This run uses the ASAP7 PDK with modified .lib files. The gates' delay, capacitance and power values were changed, so the results differ from those of the original ASAP7. The other PDK files (.lef, .gds, wire RC) are unchanged.

## config.mk

```make
export PLATFORM = asap7
export DESIGN_NAME = led_bram_arbiter
export DESIGN_NICKNAME = d
export VERILOG_FILES = /design/src/rtl/led_bram_arbiter.sv
export SDC_FILE = /design/constraint.sdc
export NUM_CORES = 1
export LEC_CHECK = 0
export BUFFER_PORTS_ARGS = -buffer_cell BUFx2_ASAP7_75t_R
export CORE_MARGIN = 0.75
export CORE_UTILIZATION = 46
export CORNER = TC
export CTS_CLUSTER_DIAMETER = 30
export DETAILED_ROUTE_END_ITERATION = 10
export PLACE_DENSITY = 0.79
export SLEW_MARGIN = 20
export SYNTH_ARGS = -nofsm -noshare
export SYNTH_HDL_FRONTEND = slang
export SYNTH_SLANG_ARGS = --single-unit
export TC_NLDM_LIB_FILES = /design/modified/asap7sc7p5t_AO_RVT_TT_nldm_211120.lib /design/modified/asap7sc7p5t_INVBUF_RVT_TT_nldm_220122.lib /design/modified/asap7sc7p5t_OA_RVT_TT_nldm_211120.lib /design/modified/asap7sc7p5t_SIMPLE_RVT_TT_nldm_211120.lib /design/modified/asap7sc7p5t_SEQ_RVT_TT_nldm_220123.lib
```

## constraint.sdc

```tcl
# times in ps, capacitances in fF
create_clock -name clk -period 240 [get_ports clk]
set_input_delay 0 -clock clk [delete_from_list [all_inputs] [get_ports clk]]
set_output_delay 0 -clock clk [all_outputs]
set_load 1 [all_outputs]
```

## src/rtl/led_bram_arbiter.sv

```systemverilog
// Round-robin arbiter sharing one block-RAM read port among NUM_CH LED strip controllers.
// The winner's local address is offset into its own RAM region, and the read data comes back with a one-cycle ack.
//
//   state    | meaning
//   ---------+--------------------------------------------------------------
//   S_IDLE   | waiting for a request; pick winner, launch the RAM read
//   S_WAIT   | RAM read in flight; count down the read latency, capture data
//   S_RETURN | ch_ack pulse out; requester gets one cycle to drop ch_req
module led_bram_arbiter #(
    parameter int NUM_CH       = 4,
    parameter int ADDR_WIDTH   = 32,
    parameter int DATA_WIDTH   = 32,
    parameter int REGION_BYTES = 1024,
    parameter int RD_LATENCY   = 1
) (
    input  logic                         clk,
    input  logic                         aresetn,
    input  logic [NUM_CH-1:0]            ch_req,
    input  logic [NUM_CH*ADDR_WIDTH-1:0] ch_addr,
    output logic [NUM_CH-1:0]            ch_ack,
    output logic [DATA_WIDTH-1:0]        ch_rdata,
    output logic                         busy,
    output logic [ADDR_WIDTH-1:0]        bram_addr,
    output logic                         bram_en,
    output logic [3:0]                   bram_web,
    output logic                         bram_rst,
    input  logic [DATA_WIDTH-1:0]        bram_dout
);
    localparam int CH_W  = (NUM_CH > 1) ? $clog2(NUM_CH) : 1;
    localparam int CNT_W = 3;

    typedef enum logic [1:0] {S_IDLE, S_WAIT, S_RETURN} state_t;

    state_t                state_q, state_d;
    logic [CH_W-1:0]       last_q, last_d;
    logic [CNT_W-1:0]      cnt_q, cnt_d;
    logic [NUM_CH-1:0]     ch_ack_q, ch_ack_d;
    logic [DATA_WIDTH-1:0] ch_rdata_q, ch_rdata_d;
    logic                  busy_q, busy_d;
    logic [ADDR_WIDTH-1:0] bram_addr_q, bram_addr_d;
    logic                  bram_en_q, bram_en_d;

    logic [ADDR_WIDTH-1:0] addr_arr [NUM_CH];
    logic [CH_W-1:0]       cand;
    logic [CH_W-1:0]       win;
    logic                  req_any;
    logic [ADDR_WIDTH-1:0] win_base;

    always_comb begin
        for (int i = 0; i < NUM_CH; i++) begin
            addr_arr[i] = ch_addr[i*ADDR_WIDTH +: ADDR_WIDTH];
        end
    end

    // Walk from farthest to nearest candidate so the channel right after last_q wins.
    always_comb begin
        win     = last_q;
        req_any = 1'b0;
        cand    = '0;
        for (int k = NUM_CH; k >= 1; k--) begin
            cand = CH_W'((int'(last_q) + k) % NUM_CH);
            if (ch_req[cand]) begin
                win     = cand;
                req_any = 1'b1;
            end
        end
    end

    assign win_base = ADDR_WIDTH'(64'(win) * 64'(REGION_BYTES));

    always_comb begin
        state_d     = state_q;
        last_d      = last_q;
        cnt_d       = cnt_q;
        ch_ack_d    = '0;
        ch_rdata_d  = ch_rdata_q;
        busy_d      = busy_q;
        bram_addr_d = bram_addr_q;
        bram_en_d   = 1'b0;
        unique case (state_q)
            S_IDLE: begin
                if (req_any) begin
                    last_d      = win;
                    bram_addr_d = win_base + addr_arr[win];
                    bram_en_d   = 1'b1;
                    busy_d      = 1'b1;
                    cnt_d       = CNT_W'(RD_LATENCY);
                    state_d     = S_WAIT;
                end
            end
            S_WAIT: begin
                if (cnt_q == '0) begin
                    ch_rdata_d = bram_dout;
                    ch_ack_d   = NUM_CH'(1) << last_q;
                    state_d    = S_RETURN;
                end else begin
                    cnt_d = cnt_q - CNT_W'(1);
                end
            end
            S_RETURN: begin
                busy_d  = 1'b0;
                state_d = S_IDLE;
            end
            default: state_d = S_IDLE;
        endcase
    end

    always_ff @(posedge clk) begin
        if (!aresetn) begin
            state_q     <= S_IDLE;
            last_q      <= CH_W'(NUM_CH - 1);
            cnt_q       <= '0;
            ch_ack_q    <= '0;
            ch_rdata_q  <= '0;
            busy_q      <= 1'b0;
            bram_addr_q <= '0;
            bram_en_q   <= 1'b0;
        end else begin
            state_q     <= state_d;
            last_q      <= last_d;
            cnt_q       <= cnt_d;
            ch_ack_q    <= ch_ack_d;
            ch_rdata_q  <= ch_rdata_d;
            busy_q      <= busy_d;
            bram_addr_q <= bram_addr_d;
            bram_en_q   <= bram_en_d;
        end
    end

    assign ch_ack    = ch_ack_q;
    assign ch_rdata  = ch_rdata_q;
    assign busy      = busy_q;
    assign bram_addr = bram_addr_q;
    assign bram_en   = bram_en_q;
    assign bram_web  = 4'b0000;
    assign bram_rst  = 1'b0;
endmodule
```

## asap7_excerpts/config.mk

```make
# Some lines of asap7/config.mk
# A value set with ?= is a default, which the design's own settings replace.
export DONT_USE_CELLS          = *x1p*_ASAP7* *xp*_ASAP7*
export DONT_USE_CELLS          += SDF* ICG*
export IO_PLACER_H             ?= M4
export IO_PLACER_V             ?= M5
export PLACE_DENSITY ?= 0.60
export MIN_ROUTING_LAYER       ?= M2
export MIN_CLK_ROUTING_LAYER   ?= M4
export MAX_ROUTING_LAYER       ?= M7
```

## asap7_excerpts/tech.lef

```lef
# Some lines of asap7/lef/asap7_tech_1x_201209.lef
LAYER M1
  TYPE ROUTING ;
  DIRECTION VERTICAL ;
  PITCH 0.036 ;
  WIDTH 0.018 ;
END M1
LAYER M2
  TYPE ROUTING ;
  DIRECTION HORIZONTAL ;
  WIDTH 0.018 ;
  PITCH 0.045 0.036 ;
END M2
LAYER M3
  TYPE ROUTING ;
  DIRECTION VERTICAL ;
  PITCH 0.036 ;
  WIDTH 0.018 ;
END M3
LAYER M4
  TYPE ROUTING ;
  DIRECTION HORIZONTAL ;
  PITCH 0.048 ;
  WIDTH 0.024 ;
END M4
LAYER M5
  TYPE ROUTING ;
  DIRECTION VERTICAL ;
  PITCH 0.048 ;
  WIDTH 0.024 ;
END M5
LAYER M6
  TYPE ROUTING ;
  DIRECTION HORIZONTAL ;
  PITCH 0.064 ;
  WIDTH 0.032 ;
END M6
LAYER M7
  TYPE ROUTING ;
  DIRECTION VERTICAL ;
  PITCH 0.064 ;
  WIDTH 0.032 ;
  TYPE ROUTING ;
  DIRECTION VERTICAL ;
END M7
# Some lines of asap7/lef/asap7sc7p5t_28_R_1x_220121a.lef
SITE asap7sc7p5t
  CLASS CORE ;
  SIZE 0.054 BY 0.270 ;
END asap7sc7p5t
```

## asap7_excerpts/setRC.tcl

```tcl
# Some lines of asap7/setRC.tcl
# Resistance in kohm and capacitance in fF, per um of wire. Final timing uses extracted values instead.
set_layer_rc -layer M2 -resistance 4.62311E-02 -capacitance 1.84542E-01
set_layer_rc -layer M3 -resistance 3.63251E-02 -capacitance 1.53955E-01
set_layer_rc -layer M4 -resistance 2.03083E-02 -capacitance 1.89434E-01
set_layer_rc -layer M5 -resistance 1.93005E-02 -capacitance 1.71593E-01
set_layer_rc -layer M6 -resistance 1.18619E-02 -capacitance 1.76146E-01
set_layer_rc -layer M7 -resistance 1.25311E-02 -capacitance 1.47030E-01
set_wire_rc -signal -resistance 3.23151E-02 -capacitance 1.73323E-01
set_wire_rc -clock -resistance 5.13971E-02 -capacitance 1.44549E-01
```

## asap7_excerpts/modified/cells.lib

```liberty
/* modified .lib (not the original values) */
/* An excerpt, not the whole library; the values are the modified ones that the flow read. It holds,
   for a selection of cell families, the type with the most total area after synthesis (run 1). Some
   cells of the worst setup path after layout (run 1) are included. Some of that path's arcs have
   their delay table, with only the index points near the path's slews and loads. The other tables
   are samples, cut to their first index points. Units and nominal conditions, the same in each
   file, are given once. Everything else is left out. */
/* /design/modified/asap7sc7p5t_AO_RVT_TT_nldm_211120.lib (modified) */
library (asap7sc7p5t_AO_RVT_TT_nldm_211120) {
  delay_model : table_lookup;
  capacitive_load_unit (1,ff);
  leakage_power_unit : "1pW";
  time_unit : "1ps";
  voltage_unit : "1V";
  input_threshold_pct_fall : 50;
  input_threshold_pct_rise : 50;
  nom_voltage : 0.7;
  output_threshold_pct_fall : 50;
  output_threshold_pct_rise : 50;
  slew_lower_threshold_pct_fall : 10;
  slew_lower_threshold_pct_rise : 10;
  slew_upper_threshold_pct_fall : 90;
  slew_upper_threshold_pct_rise : 90;
  lu_table_template (delay_template_7x7_x1) {
    variable_1 : input_net_transition;
    variable_2 : total_output_net_capacitance;
  }
  power_lut_template (power_template_7x7_x1) {
    variable_1 : input_transition_time;
    variable_2 : total_output_net_capacitance;
  }
  cell (AO211x2_ASAP7_75t_R) {
    area : 0.23328;
    pin (Y) {
      direction : output;
      function : "(A1 * A2) + (B) + (C)";
      timing () {
        related_pin : "A2";
        timing_sense : positive_unate;
        timing_type : combinational;
        cell_rise (delay_template_7x7_x1) {
          index_1 ("10, 20");
          index_2 ("2.88, 5.76");
          values ( \
            "16.8255, 20.3524", \
            "18.0108, 21.5299" \
          );
        }
      }
    }
    pin (A1) {
      direction : input;
      capacitance : 0.904652;
    }
    pin (A2) {
      direction : input;
      capacitance : 0.85239;
    }
    pin (B) {
      direction : input;
      capacitance : 0.820134;
    }
    pin (C) {
      direction : input;
      capacitance : 0.859869;
    }
  }
  cell (AO21x1_ASAP7_75t_R) {
    area : 0.08748;
    leakage_power () {
      value : 217.186;
    }
    pin (Y) {
      direction : output;
      function : "(A1 * A2) + (B)";
      internal_power () {
        related_pin : "B";
        when : "(!A1 * !A2)";
        rise_power (power_template_7x7_x1) {
          index_1 ("5, 10");
          index_2 ("0.72, 1.44");
          values ( \
            "0.0899541, 0.0935621", \
            "0.0862517, 0.0896559" \
          );
        }
      }
    }
    pin (A1) {
      direction : input;
      capacitance : 0.556025;
    }
    pin (A2) {
      direction : input;
      capacitance : 0.57002;
    }
    pin (B) {
      direction : input;
      capacitance : 0.570737;
    }
  }
}
/* /design/modified/asap7sc7p5t_INVBUF_RVT_TT_nldm_220122.lib (modified) */
library (asap7sc7p5t_INVBUF_RVT_TT_nldm_211120) {
  lu_table_template (delay_template_7x7_x1) {
    variable_1 : input_net_transition;
    variable_2 : total_output_net_capacitance;
  }
  cell (BUFx2_ASAP7_75t_R) {
    area : 0.0729;
    leakage_power () {
      value : 300.137;
    }
    pin (Y) {
      direction : output;
      function : "A";
    }
    pin (A) {
      direction : input;
      capacitance : 0.705248;
    }
  }
  cell (BUFx6f_ASAP7_75t_R) {
    area : 0.1458;
    pin (Y) {
      direction : output;
      function : "A";
      timing () {
        related_pin : "A";
        timing_sense : positive_unate;
        timing_type : combinational;
        cell_rise (delay_template_7x7_x1) {
          index_1 ("40, 80");
          index_2 ("2.88, 5.76");
          values ( \
            "18.2856, 20.1211", \
            "23.3154, 25.237" \
          );
        }
      }
    }
    pin (A) {
      direction : input;
      capacitance : 1.58779;
    }
  }
  cell (INVx1_ASAP7_75t_R) {
    area : 0.04374;
    leakage_power () {
      value : 95.1554;
    }
    pin (Y) {
      direction : output;
      function : "!A";
      timing () {
        related_pin : "A";
        timing_sense : negative_unate;
        timing_type : combinational;
        cell_rise (delay_template_7x7_x1) {
          index_1 ("5, 10");
          index_2 ("0.72, 1.44");
          values ( \
            "5.59479, 7.97141", \
            "7.04648, 9.40888" \
          );
        }
      }
    }
    pin (A) {
      direction : input;
      capacitance : 0.60133;
    }
  }
}
/* /design/modified/asap7sc7p5t_OA_RVT_TT_nldm_211120.lib (modified) */
library (asap7sc7p5t_OA_RVT_TT_nldm_211120) {
  lu_table_template (delay_template_7x7_x1) {
    variable_1 : input_net_transition;
    variable_2 : total_output_net_capacitance;
  }
  cell (OA211x2_ASAP7_75t_R) {
    area : 0.11664;
    leakage_power () {
      value : 224.993;
    }
    pin (Y) {
      direction : output;
      function : "(A1 * B * C) + (A2 * B * C)";
    }
    pin (A1) {
      direction : input;
      capacitance : 0.47833;
    }
    pin (A2) {
      direction : input;
      capacitance : 0.50657;
    }
    pin (B) {
      direction : input;
      capacitance : 0.385936;
    }
    pin (C) {
      direction : input;
      capacitance : 0.396365;
    }
  }
  cell (OAI21x1_ASAP7_75t_R) {
    area : 0.11664;
    pin (Y) {
      direction : output;
      function : "(!A1 * !A2) + (!B)";
      timing () {
        related_pin : "A2";
        timing_sense : negative_unate;
        timing_type : combinational;
        cell_rise (delay_template_7x7_x1) {
          index_1 ("5, 10");
          index_2 ("5.76, 11.52");
          values ( \
            "15.8744, 27.6899", \
            "16.6248, 28.4376" \
          );
        }
      }
    }
    pin (A1) {
      direction : input;
      capacitance : 1.09015;
    }
    pin (A2) {
      direction : input;
      capacitance : 0.933447;
    }
    pin (B) {
      direction : input;
      capacitance : 1.22568;
    }
  }
}
/* /design/modified/asap7sc7p5t_SIMPLE_RVT_TT_nldm_211120.lib (modified) */
library (asap7sc7p5t_SIMPLE_RVT_TT_nldm_211120) {
  lu_table_template (delay_template_7x7_x1) {
    variable_1 : input_net_transition;
    variable_2 : total_output_net_capacitance;
  }
  power_lut_template (power_template_7x7_x1) {
    variable_1 : input_transition_time;
    variable_2 : total_output_net_capacitance;
  }
  cell (AND3x1_ASAP7_75t_R) {
    area : 0.08748;
    leakage_power () {
      value : 233.763;
    }
    pin (Y) {
      direction : output;
      function : "(A * B * C)";
      internal_power () {
        related_pin : "C";
        rise_power (power_template_7x7_x1) {
          index_1 ("5, 10, 20");
          index_2 ("0.72, 1.44");
          values ( \
            "0.0615359, 0.0642202", \
            "0.0595123, 0.0620736", \
            "0.0565291, 0.0588529" \
          );
        }
      }
    }
    pin (A) {
      direction : input;
      capacitance : 0.684116;
    }
    pin (B) {
      direction : input;
      capacitance : 0.641497;
    }
    pin (C) {
      direction : input;
      capacitance : 0.640656;
    }
  }
  cell (AND4x2_ASAP7_75t_R) {
    area : 0.11664;
    pin (Y) {
      direction : output;
      function : "(A * B * C * D)";
      timing () {
        related_pin : "D";
        timing_sense : positive_unate;
        timing_type : combinational;
        cell_rise (delay_template_7x7_x1) {
          index_1 ("5, 10, 20");
          index_2 ("1.44, 2.88, 5.76, 11.52, 23.04");
          values ( \
            "24.0198, 27.1873, 32.3223, 41.074, 56.9554", \
            "24.6542, 27.8228, 32.959, 41.7075, 57.5985", \
            "25.7125, 28.8879, 34.0268, 42.7532, 58.658" \
          );
        }
      }
    }
    pin (A) {
      direction : input;
      capacitance : 0.689158;
    }
    pin (B) {
      direction : input;
      capacitance : 0.63934;
    }
    pin (C) {
      direction : input;
      capacitance : 0.636472;
    }
    pin (D) {
      direction : input;
      capacitance : 0.656347;
    }
  }
  cell (AND5x1_ASAP7_75t_R) {
    area : 0.11664;
    pin (Y) {
      direction : output;
      function : "(A * B * C * D * E)";
      timing () {
        related_pin : "A";
        timing_sense : positive_unate;
        timing_type : combinational;
        cell_rise (delay_template_7x7_x1) {
          index_1 ("10, 20, 40");
          index_2 ("5.76, 11.52, 23.04");
          values ( \
            "37.6365, 53.3937, 84.0187", \
            "39.1827, 54.9622, 85.565", \
            "42.7597, 58.5499, 89.1576" \
          );
        }
      }
    }
    pin (A) {
      direction : input;
      capacitance : 0.597927;
    }
    pin (B) {
      direction : input;
      capacitance : 0.542488;
    }
    pin (C) {
      direction : input;
      capacitance : 0.541411;
    }
    pin (D) {
      direction : input;
      capacitance : 0.543081;
    }
    pin (E) {
      direction : input;
      capacitance : 0.585828;
    }
  }
  cell (NAND2x1_ASAP7_75t_R) {
    area : 0.08748;
    leakage_power () {
      value : 220.79;
    }
    pin (Y) {
      direction : output;
      function : "(!A) + (!B)";
      timing () {
        related_pin : "A";
        timing_sense : negative_unate;
        timing_type : combinational;
        cell_rise (delay_template_7x7_x1) {
          index_1 ("5, 10");
          index_2 ("0.72, 1.44, 2.88");
          values ( \
            "9.85825, 12.6742, 18.1667", \
            "11.4879, 14.3963, 19.8704" \
          );
        }
      }
    }
    pin (A) {
      direction : input;
      capacitance : 1.24763;
    }
    pin (B) {
      direction : input;
      capacitance : 1.24782;
    }
  }
  cell (NOR2x1_ASAP7_75t_R) {
    area : 0.08748;
    leakage_power () {
      value : 98.4754;
    }
    pin (Y) {
      direction : output;
      function : "(!A * !B)";
      timing () {
        related_pin : "A";
        timing_sense : negative_unate;
        timing_type : combinational;
        cell_rise (delay_template_7x7_x1) {
          index_1 ("5, 10");
          index_2 ("0.72, 1.44, 2.88");
          values ( \
            "5.31779, 6.92535, 10.0923", \
            "6.17932, 7.79957, 10.9829" \
          );
        }
      }
    }
    pin (A) {
      direction : input;
      capacitance : 1.49203;
    }
    pin (B) {
      direction : input;
      capacitance : 1.5156;
    }
  }
  cell (OR3x1_ASAP7_75t_R) {
    area : 0.08748;
    leakage_power () {
      value : 147.192;
    }
    pin (Y) {
      direction : output;
      function : "(A) + (B) + (C)";
      timing () {
        related_pin : "A";
        timing_sense : positive_unate;
        timing_type : combinational;
        cell_rise (delay_template_7x7_x1) {
          index_1 ("5, 10, 20");
          index_2 ("0.72, 1.44");
          values ( \
            "7.71673, 9.4917", \
            "8.68863, 10.4602", \
            "10.3561, 12.132" \
          );
        }
      }
    }
    pin (A) {
      direction : input;
      capacitance : 0.644745;
    }
    pin (B) {
      direction : input;
      capacitance : 0.602838;
    }
    pin (C) {
      direction : input;
      capacitance : 0.603149;
    }
  }
  cell (TIELOx1_ASAP7_75t_R) {
    area : 0.04374;
    leakage_power () {
      value : 2.03638;
    }
    pin (L) {
      direction : output;
      function : "0";
    }
  }
  cell (XNOR2x2_ASAP7_75t_R) {
    area : 0.16038;
    leakage_power () {
      value : 298.037;
    }
    pin (Y) {
      direction : output;
      function : "(A * B) + (!A * !B)";
      timing () {
        related_pin : "A";
        timing_sense : positive_unate;
        timing_type : combinational;
        when : "B";
        cell_rise (delay_template_7x7_x1) {
          index_1 ("5, 10");
          index_2 ("1.44, 2.88, 5.76");
          values ( \
            "12.2893, 14.3633, 17.9249", \
            "12.9372, 15.0109, 18.5733" \
          );
        }
      }
    }
    pin (A) {
      direction : input;
      capacitance : 0.962928;
    }
    pin (B) {
      direction : input;
      capacitance : 0.930945;
    }
  }
}
/* /design/modified/asap7sc7p5t_SEQ_RVT_TT_nldm_220123.lib (modified) */
library (asap7sc7p5t_SEQ_RVT_TT_nldm_220123) {
  lu_table_template (delay_template_7x7) {
    variable_1 : input_net_transition;
    variable_2 : total_output_net_capacitance;
  }
  power_lut_template (passive_power_template_7x1) {
    variable_1 : input_transition_time;
  }
  cell (DFFHQNx1_ASAP7_75t_R) {
    area : 0.2916;
    leakage_power () {
      value : 539.882;
    }
    pin (QN) {
      direction : output;
      function : "IQN";
      timing () {
        related_pin : "CLK";
        timing_sense : non_unate;
        timing_type : rising_edge;
        cell_fall (delay_template_7x7) {
          index_1 ("20, 40");
          index_2 ("2.88, 5.76, 11.52");
          values ( \
            "33.8958, 40.4836, 51.4194", \
            "36.8785, 43.4674, 54.4114" \
          );
        }
      }
    }
    pin (CLK) {
      direction : input;
      capacitance : 0.569683;
      internal_power () {
        when : "(!D * !QN)";
        fall_power (passive_power_template_7x1) {
          index_1 ("5, 10, 20");
          values ( \
            "0.418901, 0.416396, 0.412089" \
          );
        }
      }
    }
    pin (D) {
      direction : input;
      capacitance : 0.670586;
    }
    ff (IQN,IQNN) {
      clocked_on : "CLK";
      next_state : "!D";
    }
  }
}
```

(results with the modified .lib)
### The excerpt's cells in the synthesized netlist (run 1)

Cells by type
* DFFHQNx1: count 77, area of all instances 22.453 um2
* AO21x1: count 80, area of all instances 6.998 um2
* AND3x1: count 73, area of all instances 6.386 um2
* OA211x2: count 49, area of all instances 5.715 um2
* INVx1: count 87, area of all instances 3.805 um2
* BUFx2: count 52, area of all instances 3.791 um2
* NAND2x1: count 23, area of all instances 2.012 um2
* OAI21x1: count 13, area of all instances 1.516 um2
* OR3x1: count 14, area of all instances 1.225 um2
* AND5x1: count 9, area of all instances 1.050 um2
* AO211x2: count 4, area of all instances 0.933 um2
* AND4x2: count 7, area of all instances 0.816 um2
* NOR2x1: count 8, area of all instances 0.700 um2
* XNOR2x2: count 4, area of all instances 0.642 um2
* BUFx6f: count 4, area of all instances 0.583 um2
* TIELOx1: count 1, area of all instances 0.044 um2
* types not in the excerpt (25): count 172, area of all instances 20.660 um2
* all cells: count 677, area of all instances 79.330 um2

### Worst setup path after layout (run 1), arc by arc

Extracted parasitics: loads include the wires, and delays are computed at the effective capacitance, not at the whole load.

* path type: register to register
* clock arrival at the launching flip-flop: 48.9 ps

Arc by arc
* DFFHQNx1: pins CLK->QN, edges rise->fall, wire delay to the input 0.0 ps, input slew 20.6 ps, fanout 5, output load 4.81 fF, arc delay 38.3 ps, arrival at the output 87.2 ps
* AND2x4: pins B->Y, edges fall->fall, wire delay to the input 0.4 ps, input slew 26.5 ps, fanout 3, output load 2.42 fF, arc delay 16.8 ps, arrival at the output 104.4 ps
* OAI21x1: pins A2->Y, edges fall->rise, wire delay to the input 0.3 ps, input slew 6.3 ps, fanout 7, output load 10.88 fF, arc delay 26.1 ps, arrival at the output 130.8 ps
* BUFx6f: pins A->Y, edges rise->rise, wire delay to the input 1.1 ps, input slew 55.2 ps, fanout 5, output load 4.78 fF, arc delay 21.2 ps, arrival at the output 153.0 ps
* AND4x2: pins D->Y, edges rise->rise, wire delay to the input 0.4 ps, input slew 9.9 ps, fanout 1, output load 0.87 fF, arc delay 23.4 ps, arrival at the output 176.8 ps
* AO21x1: pins B->Y, edges rise->rise, wire delay to the input 0.1 ps, input slew 9.3 ps, fanout 2, output load 2.01 fF, arc delay 10.9 ps, arrival at the output 187.8 ps
* AO211x2: pins A2->Y, edges rise->rise, wire delay to the input 0.2 ps, input slew 11.9 ps, fanout 5, output load 4.45 fF, arc delay 18.9 ps, arrival at the output 206.8 ps
* AND4x2: pins D->Y, edges rise->rise, wire delay to the input 0.2 ps, input slew 14.2 ps, fanout 6, output load 6.10 fF, arc delay 33.3 ps, arrival at the output 240.4 ps
* AND5x1: pins A->Y, edges rise->rise, wire delay to the input 1.3 ps, input slew 26.4 ps, fanout 1, output load 0.97 fF, arc delay 27.2 ps, arrival at the output 268.9 ps
* AO211x2: pins C->Y, edges rise->rise, wire delay to the input 0.0 ps, input slew 12.3 ps, fanout 1, output load 0.70 fF, arc delay 11.5 ps, arrival at the output 280.5 ps

* arrival: 280.5 ps
* required time: 281.1 ps
* setup slack: 0.5 ps

(results with the modified .lib)
==> results.tsv, run 1 <==
metric	value	unit
status	finished, final reports clean	
routed-via-count	8423	
cts_tree	done	
cellPowerDensity	12700	mW/mm²
initial_core_util	46.6	%
fin_area	114	µm²
worst_hold_path_type	in -> reg	
die_w	14.6	µm
dp_cells	991	
post-synth-top-count-cell	INVx1	
synth.distinct_cells	41	
grt_pass1_vias	7696	
root_buffer	BUFx4	
chipHeight	14.6	µm
drt_iter0_markers	287	
wl	2450	µm
rows	48	
yosys.area.top_type	DFFHQNx1	
async_flop_share	0	%
relSlewSlack	73.2	%
fmax	4180	MHz
synth_comb_area_leader	compound AO/OA/AOI/OAI gates	
grt_pass1_wl	3760	µm
viasPerCell	7.14	
portBuffers	235	
drt.antenna.violating_nets	0	
cp-start-kind	flop	
cp-end-kind	flop	
cp_slowest_stage_delay	38	ps
dp_hpwl	1670	µm
insertion_delay	49	ps
synth_warnings	1	
dieArea	214	µm²
antennaDiodeCount	0	
cpMaxStageDelayCell	DFFHQNx1	
synth_fa_ha_area_share	0	%
dr.pass1.iters	4	
synth_top_area_share	28.3	%
drc	0	
crit_chain	AND2x4 > OAI21x1 > BUFx6f > AND4x2 > AO21x1 > AO211x2 > AND4x2 > AND5x1 > AO211x2	
path_class	reg -> reg	
numCtsBuffers	9	
worst_clock_skew	3.94	ps
period_needed	239	ps
power.leakage	206	nW
synth-compound-area-share	34.9	%
drive_gt1_share	56.9	%
worstPathArrival	281	ps
synth_common_cells	INVx1 (87), AO21x1 (80), DFFHQNx1 (77), AND3x1 (73), BUFx2 (52)	
synthFlopType	DFFHQNx1	
synth_area	79.3	µm²
grt_max_degree	39	
setup_slack	0.542	ps
clockBufferDepth	2	
crit_required	281	ps
syn_area_per_cell	0.117	µm²
tightest_slew	85.8	ps
place.gp.congestion	0.589	
reg2reg_depth	9	
rsz0062_at_grt	yes	
ir_worst_vdd	0.00401	V
preCtsSetupSlack	1.39	ps
setup_viol	0	
clkTransAtPathRegs	21	ps
synth-xor-area-share	1.21	%
cts.sink_count	77	
track_usage	13.5	%
synthSimpleGateAreaFrac	24.1	%
drv_slew	0	
cts_max_level	3	
stdcell_count	1180	
io_pins	241	
syn_inst	677	
critPathMaxFanout	7	
hold_path_depth	4	
whs	1.65	ps
timing.final.crit_share	99.8	%
coreArea	170	µm²
postSynthRegisterBits	77	
overflow	0	
area_delta_synth_final	43.3	%
dpl_cell_area	98.6	µm²
synth-seq-area-share	28.3	%
wl_per_cell	2.08	µm
synth.area.top_cells	DFFHQNx1 (28%), AO21x1 (8.8%), AND3x1 (8.0%)	
final_util	66.9	%
finalHoldViolations	0	
cap_violations	0	
nets	1246	
==> report_power, final <==
part           internal (mW)  switching (mW)  total, mW
registers              0.351          0.0255      0.376
logic                  0.375           0.470      0.845
clock network         0.0664           0.154      0.221
==> cells in the final DEF (no fill, tap or decap), drive strengths merged <==
cell type	count
AOI21	3
OA21	33
AOI221	2
OR4	11
AO21	80
OA22	4
NOR3	1
AO211	4
AND3	73
AOI211	8
AO22	7
NAND2	24
OAI22	2
AND4	24
OR2	7
OA211	49
NOR2	8
XOR2	2
NAND3	6
BUF	462
TIELO	5
AND2	22
OR3	16
INV	93
AO31	4
AND5	9
AO32	10
DFFHQN	77
OAI21	13
AO221	21
XNOR2	4
==> state kept, by name (all words and copies together) (netlist names) <==
signal	cells
bram_addr	32
ch_rdata	32
ch_ack	4
cnt_q	3
last_q	2
state_q	2
bram_en	1
busy	1
==> final timing paths <==
path	start	endpoint	slack [ps]
max	last_q[0]$_SDFFE_PN1P_	bram_addr[27]$_SDFFE_PN0P_	0.5
min	ch_req[0]	busy$_SDFFE_PN0P_	2
max reg2reg	last_q[0]$_SDFFE_PN1P_	bram_addr[27]$_SDFFE_PN0P_	0.5
min reg2reg	bram_addr[25]$_SDFFE_PN0P_	bram_addr[25]$_SDFFE_PN0P_	33
==> cell type report <==
class	count	area, µm²
Multi-Input combinational cell	447	48.4
Clock buffer	10	1.09
Clock inverter	5	0.394
Tie cell	5	0.219
Tap cell	96	2.80
Sequential cell	77	22.5
Timing Repair Buffer	452	34.4
Fill cell	879	56.4
Inverter	88	3.86
==> worst max-delay path, delay by kind of cell (launching register included) <==
kind	cells	cell delay (ps)
flip-flops	1	38
AND/OR/NAND/NOR	4	101
buffers and inverters	1	21
AO/OA/AOI/OAI	4	67
==> metrics by stage <==
step | setup TNS [ps] | total power [mW]
after global routing | -7.79 | 1.49
final | 0 | 1.44
after floorplan | 0 | 0.942
after global placement | 0 | 1.12
after CTS | 0 | 1.41
after detailed placement | 0 | 1.12
==> repair_timing <==
| action | 4_1_cts | 5_1_grt |
|---|---|---|
| cloned | 1 | 3 |
| endpoints found under the hold margin | 58 | 1 |
| gates resized for setup | 1 | 15 |
| setup endpoints to repair | 3 | 11 |
| hold buffers | 166 | 1 |
| pin swaps | 1 | 16 |
| setup buffers | 0 | 3 |
==> cells by family (layout without fill, tap and decap cells) <==
kind of cell              count (synthesis)  count (layout)
xor gates and xnor gates                  6               6
DFF                                      77              77
buffers and inverters                   153             555
and+or+nand+nor                         200             201
AOI/OAI and AO/OA                       240             240
other                                     1               5
==> layer usage <==
metal | wire length [µm] | track usage [%] | vias up
M7 | 0 | 0 | -
M6 | 0 | 0 | 0
M5 | 104 | 3.53 | 0
M4 | 367 | 4.45 | 125
M3 | 1140 | 26.7 | 833
M2 | 842 | 31.1 | 4208
M1 | - | - | 3257
No activity file was read; power rests on OpenSTA's default activity.
==> run 2: changes to the inputs <==
--- a/config.mk
+++ b/config.mk
@@ -7,11 +7,12 @@
 export LEC_CHECK = 0
 export BUFFER_PORTS_ARGS = -buffer_cell BUFx2_ASAP7_75t_R
 export CORE_MARGIN = 0.75
-export CORE_UTILIZATION = 46
+export CORE_UTILIZATION = 47
 export CORNER = TC
+export CTS_BUF_LIST = BUFx4_ASAP7_75t_R BUFx8_ASAP7_75t_R
 export CTS_CLUSTER_DIAMETER = 30
 export DETAILED_ROUTE_END_ITERATION = 10
-export PLACE_DENSITY = 0.79
+export PLACE_DENSITY = 0.8
 export SLEW_MARGIN = 20
 export SYNTH_ARGS = -nofsm -noshare
 export SYNTH_HDL_FRONTEND = slang
(results with the modified .lib)
==> results.tsv, run 2 (synthesis results as in run 1) <==
metric	value	unit	change
finalHoldViolations	0		unchanged
clkPwrFrac	15.2	%	about the same
drive_gt1_share	57.1	%	+0.17 points
most-common-layout-cells	BUFx2 (398), INVx1 (87), AO21x1 (80)		
crit_required	281	ps	about the same
root_buffer	BUFx4		
netSwitchingFraction	44.6	%	-0.48 points
switchingPower	646	µW	-0.55%
cts_max_level	3		unchanged
setup_slack	1.58	ps	+1.04 ps
layout_commonest_cell	BUFx2		
grt_pass1_wl	3760	µm	about the same
numCtsBuffers	9		unchanged
fmax	4190	MHz	+0.44%
intPower	803	µW	+1.4%
power.leakage	211	nW	+2.2%
rsz0062_at_grt	yes		
worst_hold_path_type	in -> reg		
combPwrFrac	58.9	%	+0.3 points
period_needed	238	ps	-1.04 ps
coreArea	164	µm²	-3.3%
wl_m3	1170	µm	+2.8%
cap_violations	0		unchanged
insertion_delay	49	ps	about the same
fin_tns_setup	0	ps	unchanged
preCtsSetupSlack	0.241	ps	-1.15 ps
routed-via-count	8482		+0.70%
nets	1255		+0.72%
cp-end-kind	flop		
timing.final.crit_share	99.3	%	-0.43 points
place.gp.congestion	0.584		-0.78%
dr.pass1.iters	5		+1
setup_viol	0		unchanged
viasPerCell	7.15		+0.11%
cp-start-kind	flop		
relSlewSlack	74.9	%	+1.8 points
cellPowerDensity	12700	mW/mm²	about the same
grt_pass1_vias	7776		+1.0%
cts.sink_count	77		unchanged
initial_core_util	48.2	%	+1.6 points
die_w	14.5	µm	-0.96%
clkTransAtPathRegs	20	ps	about the same
io_pins	241		unchanged
dp_hpwl	1660	µm	-0.61%
tightest_slew	80.2	ps	-5.67 ps
clockBufferDepth	2		unchanged
dieArea	210	µm²	-1.9%
chipHeight	14.5	µm	-0.96%
path_class	reg -> reg		
wl_m2	851	µm	+1.1%
antennaDiodeCount	0		unchanged
ir_worst_vdd	0.00393	V	-1.9%
track_usage	13.7	%	+0.17 points
drt_iter0_markers	250		-13%
pwr-share-seq	25.9	%	-0.2 points
overflow	0		unchanged
wl	2450	µm	-0.29%
fillers	834		-5.1%
critPathMaxFanout	7		unchanged
wl_per_cell	2.06	µm	-0.87%
worst_clock_skew	3.57	ps	-0.370 ps
grt_max_degree	57		+46%
m4_length	317	µm	-14%
cts_tree	done		
drc	0		unchanged
drv_slew	0		unchanged
rows	47		-2.1%
whs	1.65	ps	+0.00432 ps
final_util	69.5	%	+2.7 points
portBuffers	235		unchanged
area_delta_synth_final	44.2	%	
drt.antenna.violating_nets	0		unchanged
worstPathArrival	280	ps	about the same
status	finished, final reports clean		
[run 2: final timing paths]
| kind | slack, ps | cells past startpoint | end | from |
|---|---|---|---|---|
| setup reg to reg | 2 | 10 | bram_addr[31]$_SDFFE_PN0P_ | last_q[0]$_SDFFE_PN1P_ |
| hold reg to reg | 33 | 2 | bram_addr[25]$_SDFFE_PN0P_ | bram_addr[25]$_SDFFE_PN0P_ |
| hold / removal | 2 | 5 | bram_addr[15]$_SDFFE_PN0P_ | ch_addr[47] |
| setup / recovery | 2 | 10 | bram_addr[31]$_SDFFE_PN0P_ | last_q[0]$_SDFFE_PN1P_ |
[run 2: power by group through the flow]
stage	registers [mW]	logic, mW	clock network [mW]
after floorplan	0.382	0.560	0
after global placement	0.385	0.743	0
after detailed placement	0.386	0.746	0
after CTS	0.376	0.821	0.220
after global routing	0.378	0.888	0.233
final	0.376	0.853	0.220
[run 2: through the flow]
stage / cells / area, µm² / total power, mW
6_report: 1187 / 114 / 1.45
5_1_grt: 1187 / 114 / 1.50
4_1_cts: 1176 / 113 / 1.42
3_5_place_dp: 996 / 99.5 / 1.13
3_3_place_gp: 996 / 99.5 / 1.13
2_1_floorplan: 681 / 79.5 / 0.942
[run 2: final cells by class]
class / instances / area [µm²] / area share [%]
tie: 5 / 0.219 / 0.191
clock buffer: 10 / 1.09 / 0.956
sequential: 77 / 22.5 / 19.7
inverter: 88 / 3.86 / 3.38
timing repair buffer: 462 / 35.7 / 31.2
tap: 94 / 2.74 / 2.40
multi-input combinational: 446 / 47.9 / 41.8
clock inverter: 5 / 0.394 / 0.344
[run 2: critical path, cell delays in order, from the launching register on]
cell and delay [ps]:
DFFHQNx2 39, AND2x4 16, OAI21x1 22, BUFx6f 21, BUFx3 15, AND4x1 20, OA22x2 12, AO31x2 17
AND5x1 30, AND4x1 22, AO211x2 12
[run 2: repair_timing]
item                                    4_1_cts  5_1_grt
endpoints found under the setup margin        5       11
hold buffers                                163        0
hold endpoints to repair                     58        0
pin swaps                                     1        9
cloned                                        1        3
setup buffers                                 1        8
gates resized for setup                       3       13
[run 2: layer usage]
layer,vias to the layer above,global-route usage (%),share of wire [%]
M6,0,0,0
M3,758,27.8,48
M1,3273,-,-
M2,4334,30.7,35
M5,0,4.00,4.3
M7,-,0,0
M4,117,3.79,13
==> run 3: changes to the inputs <==
--- a/config.mk
+++ b/config.mk
@@ -7,12 +7,12 @@
 export LEC_CHECK = 0
 export BUFFER_PORTS_ARGS = -buffer_cell BUFx2_ASAP7_75t_R
 export CORE_MARGIN = 0.75
-export CORE_UTILIZATION = 47
+export CORE_UTILIZATION = 40
 export CORNER = TC
 export CTS_BUF_LIST = BUFx4_ASAP7_75t_R BUFx8_ASAP7_75t_R
 export CTS_CLUSTER_DIAMETER = 30
 export DETAILED_ROUTE_END_ITERATION = 10
-export PLACE_DENSITY = 0.8
+export PLACE_DENSITY = 0.7
 export SLEW_MARGIN = 20
 export SYNTH_ARGS = -nofsm -noshare
 export SYNTH_HDL_FRONTEND = slang
(results with the modified .lib)
==> results.tsv, run 3 (synthesis results as in run 1) <==
metric	value	unit	change
fillers	1042		+25%
dp_hpwl	1740	µm	+4.8%
cts.sink_count	77		unchanged
numCtsBuffers	9		unchanged
cp-start-kind	flop		
tightest_slew	98.6	ps	+18.5 ps
wl_per_cell	2.05	µm	-0.66%
area_delta_synth_final	43.5	%	
setup_viol	0		unchanged
clkTransAtPathRegs	20	ps	about the same
antennaDiodeCount	0		unchanged
grt_pass1_vias	7716		-0.77%
cp_num_buf_inv	3		+1
cp-end-kind	flop		
m3_usage	23.1	%	-4.7 points
path_class	reg -> reg		
intPower	786	µW	-2.1%
portBuffers	235		unchanged
netSwitchingFraction	44.7	%	+0.15 points
critPathMaxFanout	8		+1
die_w	15.6	µm	+7.5%
drive_gt1_share	56.6	%	-0.51 points
final_util	58.9	%	-11 points
dr.pass1.iters	4		-1
crit_chain	BUFx6f > OAI21x1 > BUFx6f > BUFx12f > AND4x1 > OA22x2 > AO31x2 > AND4x2 > AND5x1 > AO211x2		
fmax	4180	MHz	-0.42%
use_m4	3.64	%	-0.15 points
use_m2	28.0	%	-2.8 points
grt_max_degree	61		+7.0%
whs	1.84	ps	+0.191 ps
ir_worst_vdd	0.00334	V	-15%
initial_core_util	41.0	%	-7.2 points
cp_slowest_stage_delay	41	ps	+2 ps
drt_iter0_markers	210		-16%
track_usage	11.9	%	-1.8 points
drv_slew	0		unchanged
cap_violations	0		unchanged
worstPathArrival	281	ps	about the same
rsz0062_at_grt	yes		
cts_tree	done		
io_pins	241		unchanged
grt_pass1_wl	3780	µm	+0.64%
rows	51		+8.5%
crit_top_cell	BUFx6f		
fin_tns_setup	0	ps	unchanged
layout_commonest_cell	BUFx2		
viasPerCell	6.95		-2.8%
coreArea	193	µm²	+18%
busiest_layer	M2		
routed-via-count	8262		-2.6%
root_buffer	BUFx4		
crit_required	281	ps	about the same
cp_top_family	simple AND/OR/NAND/NOR gates		
drc	0		unchanged
power.leakage	208	nW	-1.5%
most-common-layout-cells	BUFx2 (402), INVx1 (89), AO21x1 (80)		
overflow	0		unchanged
switchingPower	636	µW	-1.5%
clockBufferDepth	2		unchanged
insertion_delay	48	ps	about the same
timing.final.crit_share	99.8	%	+0.42 points
cts_max_level	3		unchanged
worst_hold_path_type	in -> reg		
relSlewSlack	69.2	%	-5.8 points
wl	2440	µm	-0.49%
pwr-share-seq	26.4	%	+0.5 points
nets	1250		-0.40%
combPwrFrac	59.3	%	+0.4 points
dieArea	243	µm²	+16%
status	finished, final reports clean		
chipHeight	15.6	µm	+7.5%
cpMaxStageDelayCell	DFFHQNx2		
drt.antenna.violating_nets	0		unchanged
cellPowerDensity	12500	mW/mm²	-1.4%
clkPwrFrac	14.3	%	-0.9 points
period_needed	239	ps	+1.01 ps
place.gp.congestion	0.574		-1.8%
finalHoldViolations	0		unchanged
worst_clock_skew	2.91	ps	-0.662 ps
-- run 3: cell count changes in the layout (fill, tap and decap cells not counted), moves of 2 or more --
cell / delta
INVx1: +2
INVx4: -2
BUFx4f: -2
BUFx2: +4
BUFx6f: -3
BUFx3: -7
-- run 3: metal layers --
layer,wire [µm],part of all wire [%]
M6,0,0
M3,1110,46
M4,282,12
M7,0,0
M2,950,39
M5,93,3.8
-- run 3: layout make-up --
class | count | area, µm² | area share (%)
tie | 5 | 0.219 | 0.192
timing repair buffer | 456 | 35.1 | 30.8
multi-input combinational | 447 | 48.0 | 42.2
sequential | 77 | 22.5 | 19.7
clock inverter | 5 | 0.306 | 0.269
inverter | 88 | 3.86 | 3.39
clock buffer | 9 | 0.919 | 0.807
tap | 102 | 2.97 | 2.61
-- run 3: through the flow --
| stage | area (µm²) | worst slack (ps) | total power, mW | std cells |
|---|---|---|---|---|
| 2_1_floorplan | 79.5 | 2.53 | 0.942 | 681 |
| 3_3_place_gp | 99.3 | 4.39 | 1.13 | 1000 |
| 3_5_place_dp | 99.3 | 1.07 | 1.13 | 1000 |
| 4_1_cts | 113 | -2.08 | 1.40 | 1181 |
| 5_1_grt | 114 | -3.40 | 1.48 | 1189 |
| 6_report | 114 | 0.569 | 1.42 | 1189 |
-- run 3: worst paths after layout --
| path | end | depth (start not counted) | slack (ps) | from |
|---|---|---|---|---|
| setup reg to reg | bram_addr[27]$_SDFFE_PN0P_ | 10 | 0.6 | last_q[1]$_SDFFE_PN1P_ |
| setup / recovery | bram_addr[27]$_SDFFE_PN0P_ | 10 | 0.6 | last_q[1]$_SDFFE_PN1P_ |
| hold reg to reg | bram_addr[23]$_SDFFE_PN0P_ | 2 | 33 | bram_addr[23]$_SDFFE_PN0P_ |
| hold / removal | bram_addr[5]$_SDFFE_PN0P_ | 6 | 2 | ch_addr[69] |
-- run 3: power groups by stage --
stage | combinational, mW | clock [mW] | sequential, mW
4_1_cts | 0.825 | 0.205 | 0.375
5_1_grt | 0.882 | 0.217 | 0.378
6_report | 0.844 | 0.204 | 0.375
2_1_floorplan | 0.560 | 0 | 0.382
3_3_place_gp | 0.747 | 0 | 0.385
3_5_place_dp | 0.748 | 0 | 0.385
-- run 3: repair_timing --
action / 4_1_cts / 5_1_grt
gates resized for setup: 0 / 10
gates cloned: 1 / 1
endpoints found under the setup margin: 2 / 13
pin swaps: 3 / 1
hold endpoints to repair: 55 / 2
hold buffers: 165 / 2
setup buffers: 1 / 5
-- run 3: worst min-delay path: cells and delay by family --
family | cells | cell delay, ps
AOI/OAI and AO/OA | 3 | 27
buffers and inverters | 2 | 23
and+or+nand+nor | 1 | 9
